--- config.mk ---
export PLATFORM = ihp-sg13g2
export DESIGN_NAME = network_vn_injector
export DESIGN_NICKNAME = d
export VERILOG_FILES = /design/src/rtl/network_if_pkg.sv /design/src/rtl/nif_sync_fifo.sv /design/src/rtl/network_vn_injector.sv
export SDC_FILE = /design/constraint.sdc
export NUM_CORES = 1
export LEC_CHECK = 0
export BUFFER_PORTS_ARGS = -buffer_cell sg13g2_buf_2
export CAP_MARGIN = 40
export CELL_PAD_IN_SITES_DETAIL_PLACEMENT = 0
export CELL_PAD_IN_SITES_GLOBAL_PLACEMENT = 1
export CORE_MARGIN = 25
export CORE_UTILIZATION = 25
export CTS_BUF_LIST = sg13g2_buf_2 sg13g2_buf_4 sg13g2_buf_8
export CTS_CLUSTER_SIZE = 8
export DETAILED_ROUTE_END_ITERATION = 6
export PLACE_DENSITY_LB_ADDON = 0.05
export SETUP_SLACK_MARGIN = 0.5
export SYNTH_ARGS = -nofsm -noshare
export SYNTH_HDL_FRONTEND = slang
export SYNTH_SLANG_ARGS = --single-unit
--- constraint.sdc ---
create_clock -name clk_network_i -period 3 [get_ports clk_network_i]
set_input_delay 0.45 -clock clk_network_i [delete_from_list [all_inputs] [get_ports clk_network_i]]
set_output_delay 0.45 -clock clk_network_i [all_outputs]
set_load 0.02 [all_outputs]
--- src/rtl/network_if_pkg.sv ---
// Shared definitions for the network injection path: flit type codes and VC id sizing.
package network_if_pkg;

  localparam logic [1:0] FlitHeader     = 2'd0;
  localparam logic [1:0] FlitPayload    = 2'd1;
  localparam logic [1:0] FlitTail       = 2'd2;
  localparam logic [1:0] FlitHeaderTail = 2'd3;

  // A single virtual network still needs a 1-bit VC id field.
  function automatic int vc_id_width(input int num_vn);
    return (num_vn <= 1) ? 1 : $clog2(num_vn);
  endfunction

endpackage

--- src/rtl/nif_sync_fifo.sv ---
// Single-clock FIFO holding one virtual network's flits; head is always visible.
module nif_sync_fifo #(
  parameter int Width = 8,
  parameter int Depth = 4
) (
  input  logic             clk_i,
  input  logic             rst_ni,
  input  logic             push_i,
  input  logic             pop_i,
  input  logic [Width-1:0] data_i,
  output logic             full_o,
  output logic             empty_o,
  output logic [Width-1:0] head_o
);

  localparam int AW = $clog2(Depth);

  logic [Width-1:0] mem_q [Depth];
  logic [AW-1:0]    wr_q, rd_q;
  logic [AW:0]      cnt_q, cnt_d;
  logic             do_push, do_pop;

  assign full_o  = (cnt_q == (AW+1)'(Depth));
  assign empty_o = (cnt_q == '0);
  assign head_o  = mem_q[rd_q];
  assign do_push = push_i && !full_o;
  assign do_pop  = pop_i && !empty_o;
  assign cnt_d   = cnt_q + (AW+1)'(do_push) - (AW+1)'(do_pop);

  always_ff @(posedge clk_i) begin
    if (!rst_ni) begin
      wr_q  <= '0;
      rd_q  <= '0;
      cnt_q <= '0;
    end else begin
      if (do_push) wr_q <= wr_q + 1'b1;
      if (do_pop)  rd_q <= rd_q + 1'b1;
      cnt_q <= cnt_d;
    end
  end

  // Storage needs no reset; occupancy alone defines validity.
  always_ff @(posedge clk_i) begin
    if (do_push) mem_q[wr_q] <= data_i;
  end

endmodule

--- src/rtl/network_vn_injector.sv ---
// Per-VN flit buffering with round-robin injection onto the router channel,
// optionally keeping a packet atomic from header to tail.
module network_vn_injector
  import network_if_pkg::*;
#(
  parameter int NetworkIfFlitWidth               = 64,
  parameter int NetworkIfFlitTypeWidth           = 2,
  parameter int NetworkIfBroadcastWidth          = 1,
  parameter int NetworkIfNumberOfVirtualNetworks = 2,
  parameter int NetworkIfVirtualChannelIdWidth   = vc_id_width(NetworkIfNumberOfVirtualNetworks),
  parameter int FifoDepth                        = 4,
  parameter int PacketLock                       = 0
) (
  input  logic                                                         clk_network_i,
  input  logic                                                         rst_network_ni,
  input  logic [NetworkIfNumberOfVirtualNetworks-1:0]                  in_valid_i,
  output logic [NetworkIfNumberOfVirtualNetworks-1:0]                  in_ready_o,
  input  logic [NetworkIfNumberOfVirtualNetworks*NetworkIfFlitWidth-1:0]     in_flit_i,
  input  logic [NetworkIfNumberOfVirtualNetworks*NetworkIfFlitTypeWidth-1:0] in_flit_type_i,
  input  logic [NetworkIfNumberOfVirtualNetworks*NetworkIfBroadcastWidth-1:0] in_broadcast_i,
  output logic                                                         network_valid_o,
  input  logic [NetworkIfNumberOfVirtualNetworks-1:0]                  network_ready_i,
  output logic [NetworkIfFlitWidth-1:0]                                network_flit_o,
  output logic [NetworkIfFlitTypeWidth-1:0]                            network_flit_type_o,
  output logic [NetworkIfBroadcastWidth-1:0]                           network_broadcast_o,
  output logic [NetworkIfVirtualChannelIdWidth-1:0]                    network_virtual_channel_id_o
);

  localparam int N  = NetworkIfNumberOfVirtualNetworks;
  localparam int FW = NetworkIfFlitWidth;
  localparam int TW = NetworkIfFlitTypeWidth;
  localparam int BW = NetworkIfBroadcastWidth;
  localparam int VW = NetworkIfVirtualChannelIdWidth;
  localparam int EW = FW + TW + BW;

  logic [N-1:0]         full, empty, push, pop, elig;
  logic [N-1:0][EW-1:0] head;
  logic [VW-1:0]        rr_q, rr_d, lock_vn_q, lock_vn_d, gnt_vn, cand;
  logic                 lock_q, lock_d, gnt;
  logic [EW-1:0]        gnt_head;
  logic [TW-1:0]        gnt_type;

  for (genvar v = 0; v < N; v++) begin : g_vn
    assign in_ready_o[v] = rst_network_ni && !full[v];
    assign push[v]       = in_valid_i[v] && in_ready_o[v];
    assign pop[v]        = gnt && (gnt_vn == VW'(v));
    assign elig[v]       = rst_network_ni && !empty[v] && network_ready_i[v] &&
                           ((PacketLock == 0) || !lock_q || (lock_vn_q == VW'(v)));

    nif_sync_fifo #(
      .Width (EW),
      .Depth (FifoDepth)
    ) u_fifo (
      .clk_i   (clk_network_i),
      .rst_ni  (rst_network_ni),
      .push_i  (push[v]),
      .pop_i   (pop[v]),
      .data_i  ({in_flit_i[v*FW +: FW], in_flit_type_i[v*TW +: TW], in_broadcast_i[v*BW +: BW]}),
      .full_o  (full[v]),
      .empty_o (empty[v]),
      .head_o  (head[v])
    );
  end

  // Scan from farthest to nearest so the nearest eligible VN after rr_q wins.
  always_comb begin
    gnt    = 1'b0;
    gnt_vn = '0;
    cand   = '0;
    for (int k = N; k >= 1; k--) begin
      cand = VW'((int'(rr_q) + k) % N);
      if (elig[cand]) begin
        gnt    = 1'b1;
        gnt_vn = cand;
      end
    end
  end

  assign gnt_head = head[gnt_vn];
  assign gnt_type = gnt_head[BW +: TW];

  assign network_valid_o              = gnt;
  assign {network_flit_o, network_flit_type_o, network_broadcast_o} = gnt ? gnt_head : '0;
  assign network_virtual_channel_id_o = gnt ? gnt_vn : '0;

  always_comb begin
    rr_d      = rr_q;
    lock_d    = lock_q;
    lock_vn_d = lock_vn_q;
    if (gnt) begin
      rr_d = gnt_vn;
      if (PacketLock != 0) begin
        if (gnt_type == TW'(FlitHeader)) begin
          lock_d    = 1'b1;
          lock_vn_d = gnt_vn;
        end else if (gnt_type == TW'(FlitTail)) begin
          lock_d = 1'b0;
        end
      end
    end
  end

  always_ff @(posedge clk_network_i) begin
    if (!rst_network_ni) begin
      rr_q      <= VW'(N - 1);
      lock_q    <= 1'b0;
      lock_vn_q <= '0;
    end else begin
      rr_q      <= rr_d;
      lock_q    <= lock_d;
      lock_vn_q <= lock_vn_d;
    end
  end

endmodule

---- After elaboration in Yosys (flattened, before gate mapping) ----
Memories as Yosys holds them, arrays and structs flattened. A register that Yosys moved wholly into a read port is not among the register bits.
Cells that the tools add are included.
storage, ports and cells
  word-level logic and storage cells ...... 65
  register bits after elaboration ......... 15
  output and inout port bits .............. 71
  memories kept ........................... 2
  RAM bits ................................ 536
memory list
  name                  words  width  read ports  clocked after memory_dff  wr ports  RTL line             text
  g_vn[0].u_fifo.mem_q  4      67     1           1                         1         nif_sync_fifo.sv:18  logic [Width-1:0] mem_q [Depth];
  g_vn[1].u_fifo.mem_q  4      67     1           1                         1         nif_sync_fifo.sv:18
operators by class
  equality and inequality tests ........... 2
  multiplexer cells ....................... 20
  bitwise operators ....................... 1
  order comparisons ....................... 3
  reduce and logical (&&, ||, !) cells .... 20
  add/sub/neg operators ................... 10
operator list
  kind                                                                   count
  67-bit 2-to-1 mux                                                      3
  1-bit logical AND                                                      14
  1-bit 2-to-1 mux                                                       13
  2-bit by 1-bit adder with 2-bit output (second input constant)         4
  2-bit 2-to-1 mux                                                       4
  3-bit by 1-bit adder with 3-bit output                                 2
  3-bit equality test (second input constant)                            2
  3-bit logical NOT                                                      2
  1-bit by 2-bit < comparator with 1-bit output (second input constant)  3
  3-bit by 1-bit subtractor with 3-bit output                            2
  1-bit logical NOT                                                      4
  1-bit adder (second input constant)                                    2
  1-bit NOT                                                              1

---- Longest topological paths before layout ----
Gate-level depths: netlist of the first run.
  depth in word-level cells ............... 13
  gate-level depth with buffers ........... 11
  mapped depth without buffers ............ 7

---- Modules after synthesis ----
A second synthesis of the first run with hierarchy kept.
second synthesis, totals
  cell total of the unflattened synthesis .. 1,679
  area, all modules ....................... 47,419.3 µm²
modules (own cells, without submodules)
  module                           area each (µm²)  instances  cells each
  nif_sync_fifo at g_vn[1].u_fifo  22,565.7         1          714
  nif_sync_fifo at g_vn[0].u_fifo  22,560.2         1          714
  network_vn_injector              2,293.4          1          251

---- Worst setup path before layout of the first run ----
OpenSTA, ideal clock, no wires.
  path kind ............................... input to output
  from .................................... input port rst_network_ni
  to ...................................... output port network_flit_o[43]
  setup slack ............................. 1.255 ns
  stages .................................. 9
  buffers on the path ..................... 5
  arrival ................................. 1.295 ns
  cells stage by stage .................... buf_8 and3_2 buf_8 a21o_2 buf_8 buf_8 buf_4 nand2_1 a21oi_1
on the way
  word-level cells in the longest chain between the ends .. 9
RTL lines
  item                                                   RTL line                   text
  start: declaration                                     network_vn_injector.sv:15  input logic rst_network_ni,
  1-bit logical AND (2 in series)                        network_vn_injector.sv:47  assign elig[v] = rst_network_ni && !empty[v] && network_ready_i[v] &&
  1-bit 2-to-1 mux (not written as such) (2 in series)   network_vn_injector.sv:72  if (elig[cand]) begin
  1-bit 2-to-1 mux (2 in series)                         network_vn_injector.sv:72
  67-bit 2-to-1 mux (not written as such) (2 in series)  network_vn_injector.sv:79  assign gnt_head = head[gnt_vn];
  67-bit 2-to-1 mux (*)                                  network_vn_injector.sv:83  assign {network_flit_o, network_flit_type_o, network_broadcast_o} = gnt ? gnt_head : '0;
  end: declaration                                       network_vn_injector.sv:23  output logic [NetworkIfFlitWidth-1:0] network_flit_o,
Every way passes the cells marked *; elsewhere a longest branch is shown, timed or not. The select of a mux whose other input is x is not followed.

==> summary.txt, run 1 <==
Status
  • Outcome: complete, but fails checks
  • Failing checks: fanout limit

Setup path
  • Crit path top cell by count: buf_2
  • CP startpoint kind: register
  • Crit Path Max Fanout: 6
  • Critical Path End Type: primary output
  • Critical Path, Cell by Cell: buf_2 > buf_1 > mux4_1 > nand2_1 > a21oi_1 > buf_2
  • Crit Path Class: reg2out
  • Critical path's slowest cell: mux4_1
  • Worst EP required: 2550 ps
  • Worst path arrival time: 1820 ps
  • R2R depth: 7
  • CP max stage delay: 350 ps

STA
  • Total Neg Setup Slack: 0 ps
  • Slew Viols, Final: 0
  • Endpoints failing setup: 0
  • Final worst-path cycle share: 0.7570
  • Fin Clk Skew: 6.810 ps
  • Tmin final: 2271 ps
  • Max Clock Freq: 0.4403 GHz
  • Final worst slack: 728.9 ps
  • Worst Max-Slew Pin Slew: 619.6 ps
  • Hold Violations, Final: 0
  • Max_slew headroom: 0.7529
  • RSZ-0062 raised after global routing: true
  • Max-fanout violation count: 1

Floorplanning
  • Starting Density: 0.2532
  • Die Y: 482.1 um
  • DIE AREA: 232400 sq um
  • Core box area: 184300 sq um
  • Well tap count: 0
  • Row Count: 113
  • Die width: 482.1 um
  • Io pins: 211

Synth
  • Primary FF master, synth: dfrbpq_1
  • Largest family of logic cells by synthesized area: multiplexers
  • Synthesized area per cell: 28.18 sq um
  • Count of cell types in the netlist: 35
  • YS warnings: 1
  • Post-synthesis sequential area ratio: 0.5826
  • Post-synthesis xor/xnor area fraction: 0.002799
  • Mux contribution to synthesized area: 0.3185
  • Cells after Synth: 1656
  • Yosys reg bits: 555
  • Post-Syn Area: 46670 sq um
  • Simple-gate area share of the yosys netlist: 0.03110
  • Compound-gate portion of the synthesized area: 0.01745

Power
  • Lkg Pwr: 8402 nW
  • Clock share of power: 0.224
  • P_int: 0.01612 W
  • Sw power: 0.003810 W
  • Sw frac: 0.1911
  • Power Density: 364.5 nW/um^2
  • Comb power frac: 0.147
  • Sequential power share: 0.630
  • Peak VDD IR: 0.006409 V

Clock network
  • Clock transition at the registers of the reported paths: 40 ps
  • Cts bufs inserted: 87
  • CTS H-Tree Depth: 4
  • Clock latency on the worst-skew pair: 400 ps
  • CTS root buffer: buf_8
  • Clock Tree Buf Depth: 3
  • CTS tree: built
  • Clock sinks: 555

Flow run
  • Max Cap Viol: 0

Route
  • DR WL/cell: 41.77 um
  • Vias/cell: 5.705
  • Vias: 14.75k
  • DR iter-0 viols: 454
  • Routed Antenna Nets: 0
  • Final WL: 108000 um
  • Drt pass-1 iters: 4
  • Drt drc: 0

Layout
  • Share of cells above drive strength 1: 0.1578
  • Diodes inserted: 0
  • Commonest non-fill, non-tap cell in the layout: tiehi
  • Area Growth Syn to Fin: 17.20%
  • Finished Cell Area: 54700 sq um
  • Most frequent cells in the layout: tiehi, dfrbpq_1, mux2_1, buf_2, nand2_1
  • Final nets: 2715

Global routing
  • GRT busiest layer: Metal2
  • Grt ovf: 0
  • GR Layer Usage Metal3: 0.1095
  • Grt Metal4 use: 0.0001255
  • Overall global routing resource usage: 0.06058
  • Metal2 Resource Use GR: 0.1346
  • First-pass GRT wire length: 152000 um
  • Largest net degree at the start of global routing: 17
  • Initial antenna violation count: 3
  • Vias in the first global route: 17.13k

Placement
  • Gp weighted congestion: 0.4840
  • Placed Area: 52060 sq um
  • Detailed placement HPWL: 82300 um
  • Pre-CTS setup slack: 496.0 ps
  • IO Port Bufs: 210

Worst hold path
  • Cell count of the worst hold path: 2
  • Worst hold path type: in2reg
power by group through the flow:
stage | logic, W | registers [W] | clock network [W]
2_1_floorplan | 0.00224 | 0.0124 | 0
3_3_place_gp | 0.00295 | 0.0127 | 0
3_5_place_dp | 0.00293 | 0.0127 | 0
4_1_cts | 0.00297 | 0.0126 | 0.00460
5_1_grt | 0.00325 | 0.0127 | 0.00488
6_report | 0.00293 | 0.0126 | 0.00446
cells by family after synthesis:
kind of cell | Yosys count
simple gates | 186
buf+inv | 147
other cells | 1
compound gates | 86
flops | 555
xor+xnor | 9
mux | 672
critical path, delay by kind of cell, from the launching register on:
family	cells	cell delay (ps)
and+or+nand+nor	1	60
DFF	1	270
muxes	1	350
AOI/OAI and AO/OA	1	80
buffers and inverters	3	660
metrics by stage:
| stage | util | hold slack, ps | total power, W | instances |
|---|---|---|---|---|
| final | 0.2968 | 262.3 | 0.01994 | 2586 |
| after global routing | 0.2968 | 166.5 | 0.02080 | 2586 |
| after CTS | 0.2954 | 170.7 | 0.02014 | 2584 |
| after detailed placement | 0.2824 | 309.4 | 0.01560 | 2482 |
| after global placement | 0.2824 | 308.0 | 0.01560 | 2482 |
| after floorplan | - | 298.6 | 0.01468 | 2210 |
worst paths after layout:
| path | slack (ps) | from | endpoint |
|---|---|---|---|
| worst min-delay path | 260 | in_flit_i[22] | g_vn[0].u_fifo.mem_q[3][25]$_DFFE_PP_ |
| worst min register to register | 320 | g_vn[1].u_fifo.mem_q[3][17]$_DFFE_PP_ | g_vn[1].u_fifo.mem_q[3][17]$_DFFE_PP_ |
| worst max register to register | 1170 | g_vn[0].u_fifo.cnt_q[0]$_SDFF_PN0_ | g_vn[0].u_fifo.mem_q[1][53]$_DFFE_PP_ |
| worst max-delay path | 730 | register | network_flit_o[25] |
registers in the layout, summed over array words and instances (netlist names), named ones only:
signal / count
g_vn.u_fifo.mem_q: 536
rr_q: 1
g_vn.u_fifo.cnt_q: 6
g_vn.u_fifo.rd_q: 4
g_vn.u_fifo.wr_q: 4
repair_timing:
action,in CTS,in global routing
resized for setup,25,42
pin swaps,1,2
setup endpoints to repair,69,61
setup buffers,2,2
hold buffers,0,0
synth_stat cells (2+ instances only):
master,n,area share
xnor2_1,8,0.0025
mux4_1,134,0.11
nand4_1,2,0.00047
nand2_1,142,0.022
buf_1,28,0.0044
or3_1,2,0.00054
buf_16,8,0.0078
inv_1,8,0.00093
buf_4,25,0.0078
dfrbpq_1,555,0.58
nand2_2,3,0.00070
nor2_1,13,0.0020
nand3b_1,2,0.00054
nor2_2,3,0.00070
mux2_1,538,0.21
buf_8,36,0.018
and2_1,3,0.00058
buf_2,41,0.0080
a22oi_1,2,0.00046
or2_1,2,0.00039
nand2b_1,2,0.00039
nand3_1,7,0.0014
nor2b_1,2,0.00039
a221oi_1,2,0.00062
a21oi_2,2,0.00062
o21ai_1,5,0.00097
a21oi_1,73,0.014
metal layers:
layer,vias to the layer above,wire (um)
Metal3,42,53580
Metal1,7924,-
Metal2,6784,54020
Metal4,4,372
Metal5,-,36
final cells by class:
| cell class | count | area, sq um |
|---|---|---|
| flip-flops and latches | 555 | 27200 |
| fillers | 11940 | 129600 |
| tie cells | 555 | 4028 |
| clock buffers | 98 | 2312 |
| multi-input cells | 953 | 17310 |
| repair buffers | 414 | 3772 |
| clock inverters | 2 | 10.89 |
| inverters | 9 | 61.69 |
(Power assumes the default switching activity.)
==> run 2, diff against run 1 <==
--- a/config.mk
+++ b/config.mk
@@ -5,6 +5,7 @@
 export SDC_FILE = /design/constraint.sdc
 export NUM_CORES = 1
 export LEC_CHECK = 0
+export ABC_AREA = 1
 export BUFFER_PORTS_ARGS = -buffer_cell sg13g2_buf_2
 export CAP_MARGIN = 40
 export CELL_PAD_IN_SITES_DETAIL_PLACEMENT = 0
==> constraint.sdc (replaced) <==
create_clock -name clk_network_i -period 2.25 [get_ports clk_network_i]
set_input_delay 0.3375 -clock clk_network_i [delete_from_list [all_inputs] [get_ports clk_network_i]]
set_output_delay 0.3375 -clock clk_network_i [all_outputs]
set_load 0.02 [all_outputs]
==> run 2 against run 1 <==
The run still ends with fanout limit unresolved. Core utilization rose by 2.1 points. Clock skew is 8.7 ps higher. Power grew 64%. First-iteration DRC count is 59% higher. Wire length is 14% higher. Critical endpoint is now network_flit_o[34].
==> summary.txt, run 2 <==
Floorplanning
  • Row Count: 116
  • DIE AREA: 240100 sq um
  • Starting Density: 0.2514
  • Die width: 490.0 um
  • Io pins: 211
  • Well tap count: 0
  • Core box area: 192600 sq um
  • Die Y: 490.0 um

STA
  • Worst Max-Slew Pin Slew: 491.6 ps
  • Tmin final: 2045 ps
  • Hold Violations, Final: 0
  • Endpoints failing setup: 0
  • Max-fanout violation count: 1
  • Fin Clk Skew: 15.51 ps
  • Max_slew headroom: 0.8039
  • Final worst-path cycle share: 0.9088
  • Max Clock Freq: 0.4891 GHz
  • RSZ-0062 raised after global routing: true
  • Slew Viols, Final: 0
  • Total Neg Setup Slack: 0 ps

Synth
  • Count of cell types in the netlist: 29
  • Top-area cell type share of the netlist area: 0.5617
  • Synthesized area per cell: 16.30 sq um
  • Primary FF master, synth: dfrbpq_1
  • Post-synth top area cell: dfrbpq_1
  • YS warnings: 1
  • Synth top cells by count: o21ai_1, dfrbpq_1, nand2_1
  • Top area cells in the synthesized netlist: dfrbpq_1, o21ai_1, nand2_1
  • Yosys reg bits: 555
  • Cells after Synth: 2970
  • Count leader, synth: o21ai_1
  • Post-synthesis sequential area ratio: 0.5617
  • Post-Syn Area: 48410 sq um

Clock network
  • Cts bufs inserted: 87
  • Clock sinks: 555
  • Clock latency on the worst-skew pair: 400 ps
  • Clock Tree Buf Depth: 3
  • CTS tree: built
  • CTS H-Tree Depth: 4
  • CTS root buffer: buf_8
  • Clock transition at the registers of the reported paths: 40 ps

Setup path
  • Worst EP required: 1910 ps
  • CP delay by family, top: compound AO/OA/AOI/OAI gates
  • Crit path top cell by count: o21ai_1
  • Worst path arrival time: 1710 ps
  • CP startpoint kind: register
  • Crit Path Max Fanout: 7
  • CP max stage delay: 380 ps
  • Crit Path Class: reg2out
  • Critical Path End Type: primary output
  • Buffers & Inverters on Critical Path: 6
  • Critical path's slowest cell: o21ai_1
  • Critical Path, Cell by Cell: buf_4 > inv_8 > buf_16 > buf_1 > buf_1 > o21ai_1 > o21ai_1 > o21ai_1 > a21oi_1 > buf_2

Power
  • Final Power: 0.03262 W
  • Power Density: 532.4 nW/um^2
  • Peak VDD IR: 0.006166 V
  • Lkg Pwr: 8505 nW

Layout
  • Area taken by multi-input logic gates: 17300 sq um
  • Largest Register: g_vn.u_fifo.mem_q
  • Max reg flops: 536
  • Largest registers: g_vn.u_fifo.mem_q: 536 flops, g_vn.u_fifo.cnt_q: 6 flops
  • Register Area: 27210 sq um
  • Finished Core Util: 0.3181
  • Final nets: 4177
  • Commonest non-fill, non-tap cell in the layout: o21ai_1
  • Most frequent cells in the layout: o21ai_1, tiehi, nand2_1, dfrbpq_1, inv_1
  • Share of cells above drive strength 1: 0.1630
  • Finished Cell Area: 61270 sq um
  • Area Growth Syn to Fin: 26.57%
  • Number of fillers in the final layout: 12.95k

Global routing
  • Overall global routing resource usage: 0.06569
  • Initial antenna violation count: 0
  • First-pass GRT wire length: 180100 um
  • Vias in the first global route: 23.35k
  • Grt ovf: 0
  • Largest net degree at the start of global routing: 17

Worst hold path
  • Worst hold path type: in2reg

Route
  • Routed Antenna Nets: 0
  • Drt drc: 0
  • Final WL: 123600 um
  • Vias: 22.09k
  • DR WL/cell: 30.52 um
  • Drt pass-1 iters: 4
  • DR iter-0 viols: 724
  • Vias/cell: 5.454

Placement
  • Detailed placement HPWL: 98280 um
  • IO Port Bufs: 210
  • Placed Area: 54960 sq um
  • Gp weighted congestion: 0.5127

Flow run
  • Max Cap Viol: 0

Status
  • Outcome: complete, but fails checks
  • Failing checks: fanout limit
-- run 2: changes by cell type after synthesis, moves of 11 or more --
cell      change
buf_4        +33
nand2_2      +11
buf_2        +38
o21ai_1     +805
buf_8        -11
a22oi_1      +65
inv_1       +277
buf_1        +39
mux4_1      -134
nor2_1       +61
nand2b_1     +66
nand2_1     +404
mux2_1      -471
a21oi_1     +132
-- run 2: what timing repair did --
item | CTS | global route
hold buffers | 0 | 0
setup buffers | 26 | 27
endpoints found under the setup margin | 68 | 112
resized for setup | 298 | 148
pin swaps | 105 | 104
gates cloned | 0 | 0
-- run 2: final timing paths --
check | from | end | slack, ps | cells past startpoint
worst max-delay path | register | network_flit_o[34] | 210 | 10
worst min-delay path | rst_network_ni | g_vn[1].u_fifo.cnt_q[2]$_SDFF_PN0_ | 180 | 3
worst max register to register | g_vn[0].u_fifo.cnt_q[0]$_SDFF_PN0_ | g_vn[0].u_fifo.mem_q[0][56]$_DFFE_PP_ | 690 | 10
worst min register to register | g_vn[0].u_fifo.mem_q[3][59]$_DFFE_PP_ | g_vn[0].u_fifo.mem_q[3][59]$_DFFE_PP_ | 290 | 2
-- run 2: cell type report --
class,count,share of cell area
Tie cell,555,0.06574
Sequential cell,555,0.4440
Inverter,290,0.02633
Clock buffer,97,0.03734
Timing Repair Buffer,655,0.1437
Multi-Input combinational cell,1893,0.2824
Clock inverter,4,0.0003850
Antenna cell,1,0.00008884
-- run 2: power breakdown --
| group | switching, W | internal, W |
|---|---|---|
| sequential | 0.00108 | 0.0178 |
| clock | 0.00273 | 0.00318 |
| combinational | 0.00439 | 0.00342 |
-- run 2: worst min-delay path, cell delays in order --
cell     delay, ps
buf_2          120
nand2_2         60
nor2b_2         30
-- run 2: routing by layer --
layer | track usage | wire length [um] | share of wire | up-vias
Metal1 | - | - | - | 11880
Metal2 | 0.1622 | 69240 | 0.56 | 10080
Metal5 | 0 | 0 | 0 | -
Metal3 | 0.1045 | 53080 | 0.43 | 130
Metal4 | 0.001505 | 1295 | 0.010 | 0
-- run 2: logic make-up (layout without fill, tap and decap cells) --
family	count (synthesis)	count (layout)	share of synthesized area
AO/OA/AOI/OAI	1087	1087	0.2068
multiplexers	67	67	0.02511
buffers and inverters	521	1046	0.08918
XOR/XNOR	5	5	0.001499
other	1	556	0.0001499
AND/OR/NAND/NOR	734	734	0.1156
flip-flops	555	555	0.5617
-- run 2: per-stage QoR --
step           setup WS [ps]  instances  hold WS (ps)
2_1_floorplan          742.8       3524         264.7
3_3_place_gp           307.8       3894         275.9
3_5_place_dp           265.9       3895         279.4
4_1_cts                104.7       4022         85.45
5_1_grt                23.17       4049         91.48
6_report               205.3       4050         181.0
==> run 3, diff against run 2 <==
--- a/config.mk
+++ b/config.mk
@@ -5,7 +5,6 @@
 export SDC_FILE = /design/constraint.sdc
 export NUM_CORES = 1
 export LEC_CHECK = 0
-export ABC_AREA = 1
 export BUFFER_PORTS_ARGS = -buffer_cell sg13g2_buf_2
 export CAP_MARGIN = 40
 export CELL_PAD_IN_SITES_DETAIL_PLACEMENT = 0
==> run 3 against run 2 <==
The run still ends with fanout limit unresolved. Clock skew decreased by 6.5 ps. Register-to-register slack worse by 30 ps. Non-clock buffer count decreased by 192. First-iteration DRC count fell by 28%. Critical path type unchanged. Critical endpoint is now network_flit_o[53]. Largest power group unchanged.
==> summary.txt, run 3 (synthesis results as in run 1) <==
Status
  • Outcome: complete, but fails checks
  • Failing checks: fanout limit

Global routing
  • First-pass GRT wire length: 153400 um
  • Largest net degree at the start of global routing: 17
  • Overall global routing resource usage: 0.06112
  • Vias in the first global route: 17.28k
  • Grt ovf: 0
  • Initial antenna violation count: 0

Layout
  • Share of cells above drive strength 1: 0.2328
  • Most frequent cells in the layout: tiehi, dfrbpq_1, mux2_1, buf_2, buf_8
  • Final nets: 2764
  • Register Area: 27210 sq um
  • Max reg flops: 536
  • Largest Register: g_vn.u_fifo.mem_q
  • Largest registers: g_vn.u_fifo.mem_q: 536 flops, g_vn.u_fifo.cnt_q: 6 flops
  • Finished Cell Area: 57950 sq um
  • Commonest non-fill, non-tap cell in the layout: tiehi
  • Diodes inserted: 0
  • Area Growth Syn to Fin: 24.16%
  • Number of fillers in the final layout: 11.70k
  • Area taken by multi-input logic gates: 17880 sq um

Clock network
  • CTS hold repair buffers: 0
  • Clock latency on the worst-skew pair: 400 ps
  • CTS tree: built
  • CTS H-Tree Depth: 4
  • Clock sinks: 555
  • Clock transition at the registers of the reported paths: 40 ps
  • Clock Tree Buf Depth: 3
  • Cts bufs inserted: 87
  • CTS root buffer: buf_8

Worst hold path
  • Worst hold path type: in2reg
  • Cell count of the worst hold path: 2

Setup path
  • Crit path top cell by count: buf_2
  • R2R depth: 9
  • Critical Path, Cell by Cell: or3_1 > and3_2 > a21o_2 > buf_8 > inv_16 > buf_16 > buf_2 > nand2_2 > a21oi_2 > buf_2
  • Crit Path Max Fanout: 8
  • Worst path arrival time: 1580 ps
  • Critical Path End Type: primary output
  • CP max stage delay: 190 ps
  • Worst EP required: 1910 ps
  • Critical path's slowest cell: dfrbpq_2
  • Crit Path Class: reg2out
  • CP startpoint kind: register

Placement
  • Gp weighted congestion: 0.4824
  • Placed Area: 52620 sq um
  • Detailed placement HPWL: 83620 um
  • IO Port Bufs: 210

STA
  • Max Clock Freq: 0.5219 GHz
  • Fin Clk Skew: 9.029 ps
  • Max-fanout violation count: 1
  • Hold Violations, Final: 0
  • Tmin final: 1916 ps
  • Worst Max-Slew Pin Slew: 347.1 ps
  • Slew Viols, Final: 0
  • Final worst-path cycle share: 0.8515
  • Max_slew headroom: 0.8616
  • RSZ-0062 raised after global routing: true
  • Total Neg Setup Slack: 0 ps
  • Endpoints failing setup: 0

Route
  • DR iter-0 viols: 520
  • Vias/cell: 5.642
  • Drt drc: 0
  • DR WL/cell: 41.50 um
  • Drt pass-1 iters: 4
  • Routed Antenna Nets: 0
  • Final WL: 109400 um
  • Vias: 14.88k

Power
  • Lkg Pwr: 8295 nW
  • Final Power: 0.02741 W
  • Power Density: 473.0 nW/um^2
  • Peak VDD IR: 0.01228 V

Floorplanning
  • Die width: 482.1 um
  • Core box area: 184300 sq um
  • DIE AREA: 232400 sq um
  • Die Y: 482.1 um
  • Row Count: 113
  • Io pins: 211
  • Well tap count: 0
  • Starting Density: 0.2532

Flow run
  • Max Cap Viol: 0
[run 3: repair_timing]
| action | CTS | global route |
|---|---|---|
| endpoints found under the setup margin | 96 | 188 |
| setup buffers | 26 | 14 |
| resized for setup | 240 | 85 |
| hold endpoints to repair | 0 | 0 |
| pin swaps | 40 | 53 |
[run 3: path summary, 6_finish.rpt]
kind | slack [ps] | to | startpoint
worst max-delay path | 330 | network_flit_o[53] | g_vn[0].u_fifo.cnt_q[2]$_SDFF_PN0_
worst max register to register | 660 | g_vn[0].u_fifo.mem_q[1][38]$_DFFE_PP_ | g_vn[0].u_fifo.cnt_q[1]$_SDFF_PN0_
worst min register to register | 320 | g_vn[0].u_fifo.mem_q[3][3]$_DFFE_PP_ | g_vn[0].u_fifo.mem_q[3][3]$_DFFE_PP_
worst min-delay path | 140 | g_vn[0].u_fifo.rd_q[1]$_SDFFE_PN0P_ | rst_network_ni
[run 3: power breakdown]
part | total (W) | internal, W | switching [W]
sequential | 0.0167 | 0.0160 | 0.000676
combinational | 0.00481 | 0.00287 | 0.00193
clock | 0.00588 | 0.00318 | 0.00269
[run 3: layout make-up]
cell class | count | share of cell area
clock buffers | 97 | 0.03948
clock inverters | 5 | 0.0004697
inverters | 9 | 0.001566
multi-input cells | 953 | 0.3085
flip-flops and latches | 555 | 0.4695
tie cells | 555 | 0.06951
repair buffers | 463 | 0.1110
[run 3: metrics by stage]
| step | util | cells | worst slack [ps] | hold slack (ps) |
|---|---|---|---|---|
| final | 0.3144 | 2637 | 334.1 | 136.0 |
| after global routing | 0.3144 | 2637 | 126.7 | 47.33 |
| after CTS | 0.3097 | 2623 | 190.8 | 62.22 |
| after detailed placement | 0.2855 | 2495 | 145.9 | 309.4 |
| after global placement | 0.2855 | 2495 | 147.5 | 308.1 |
| after floorplan | - | 2210 | 719.2 | 298.6 |
[run 3: worst max-delay path: cells and delay by family, from the launching register on]
kind	cells	cell delay, ps
buffers and inverters	5	410
and+or+nand+nor	3	340
AOI/OAI and AO/OA	2	230
DFF	1	190
[run 3: per-layer routing]
metal / GRT usage / wire (um)
Metal4: 0 / 478
Metal5: 0 / 0
Metal2: 0.1357 / 55170
Metal3: 0.1107 / 53790
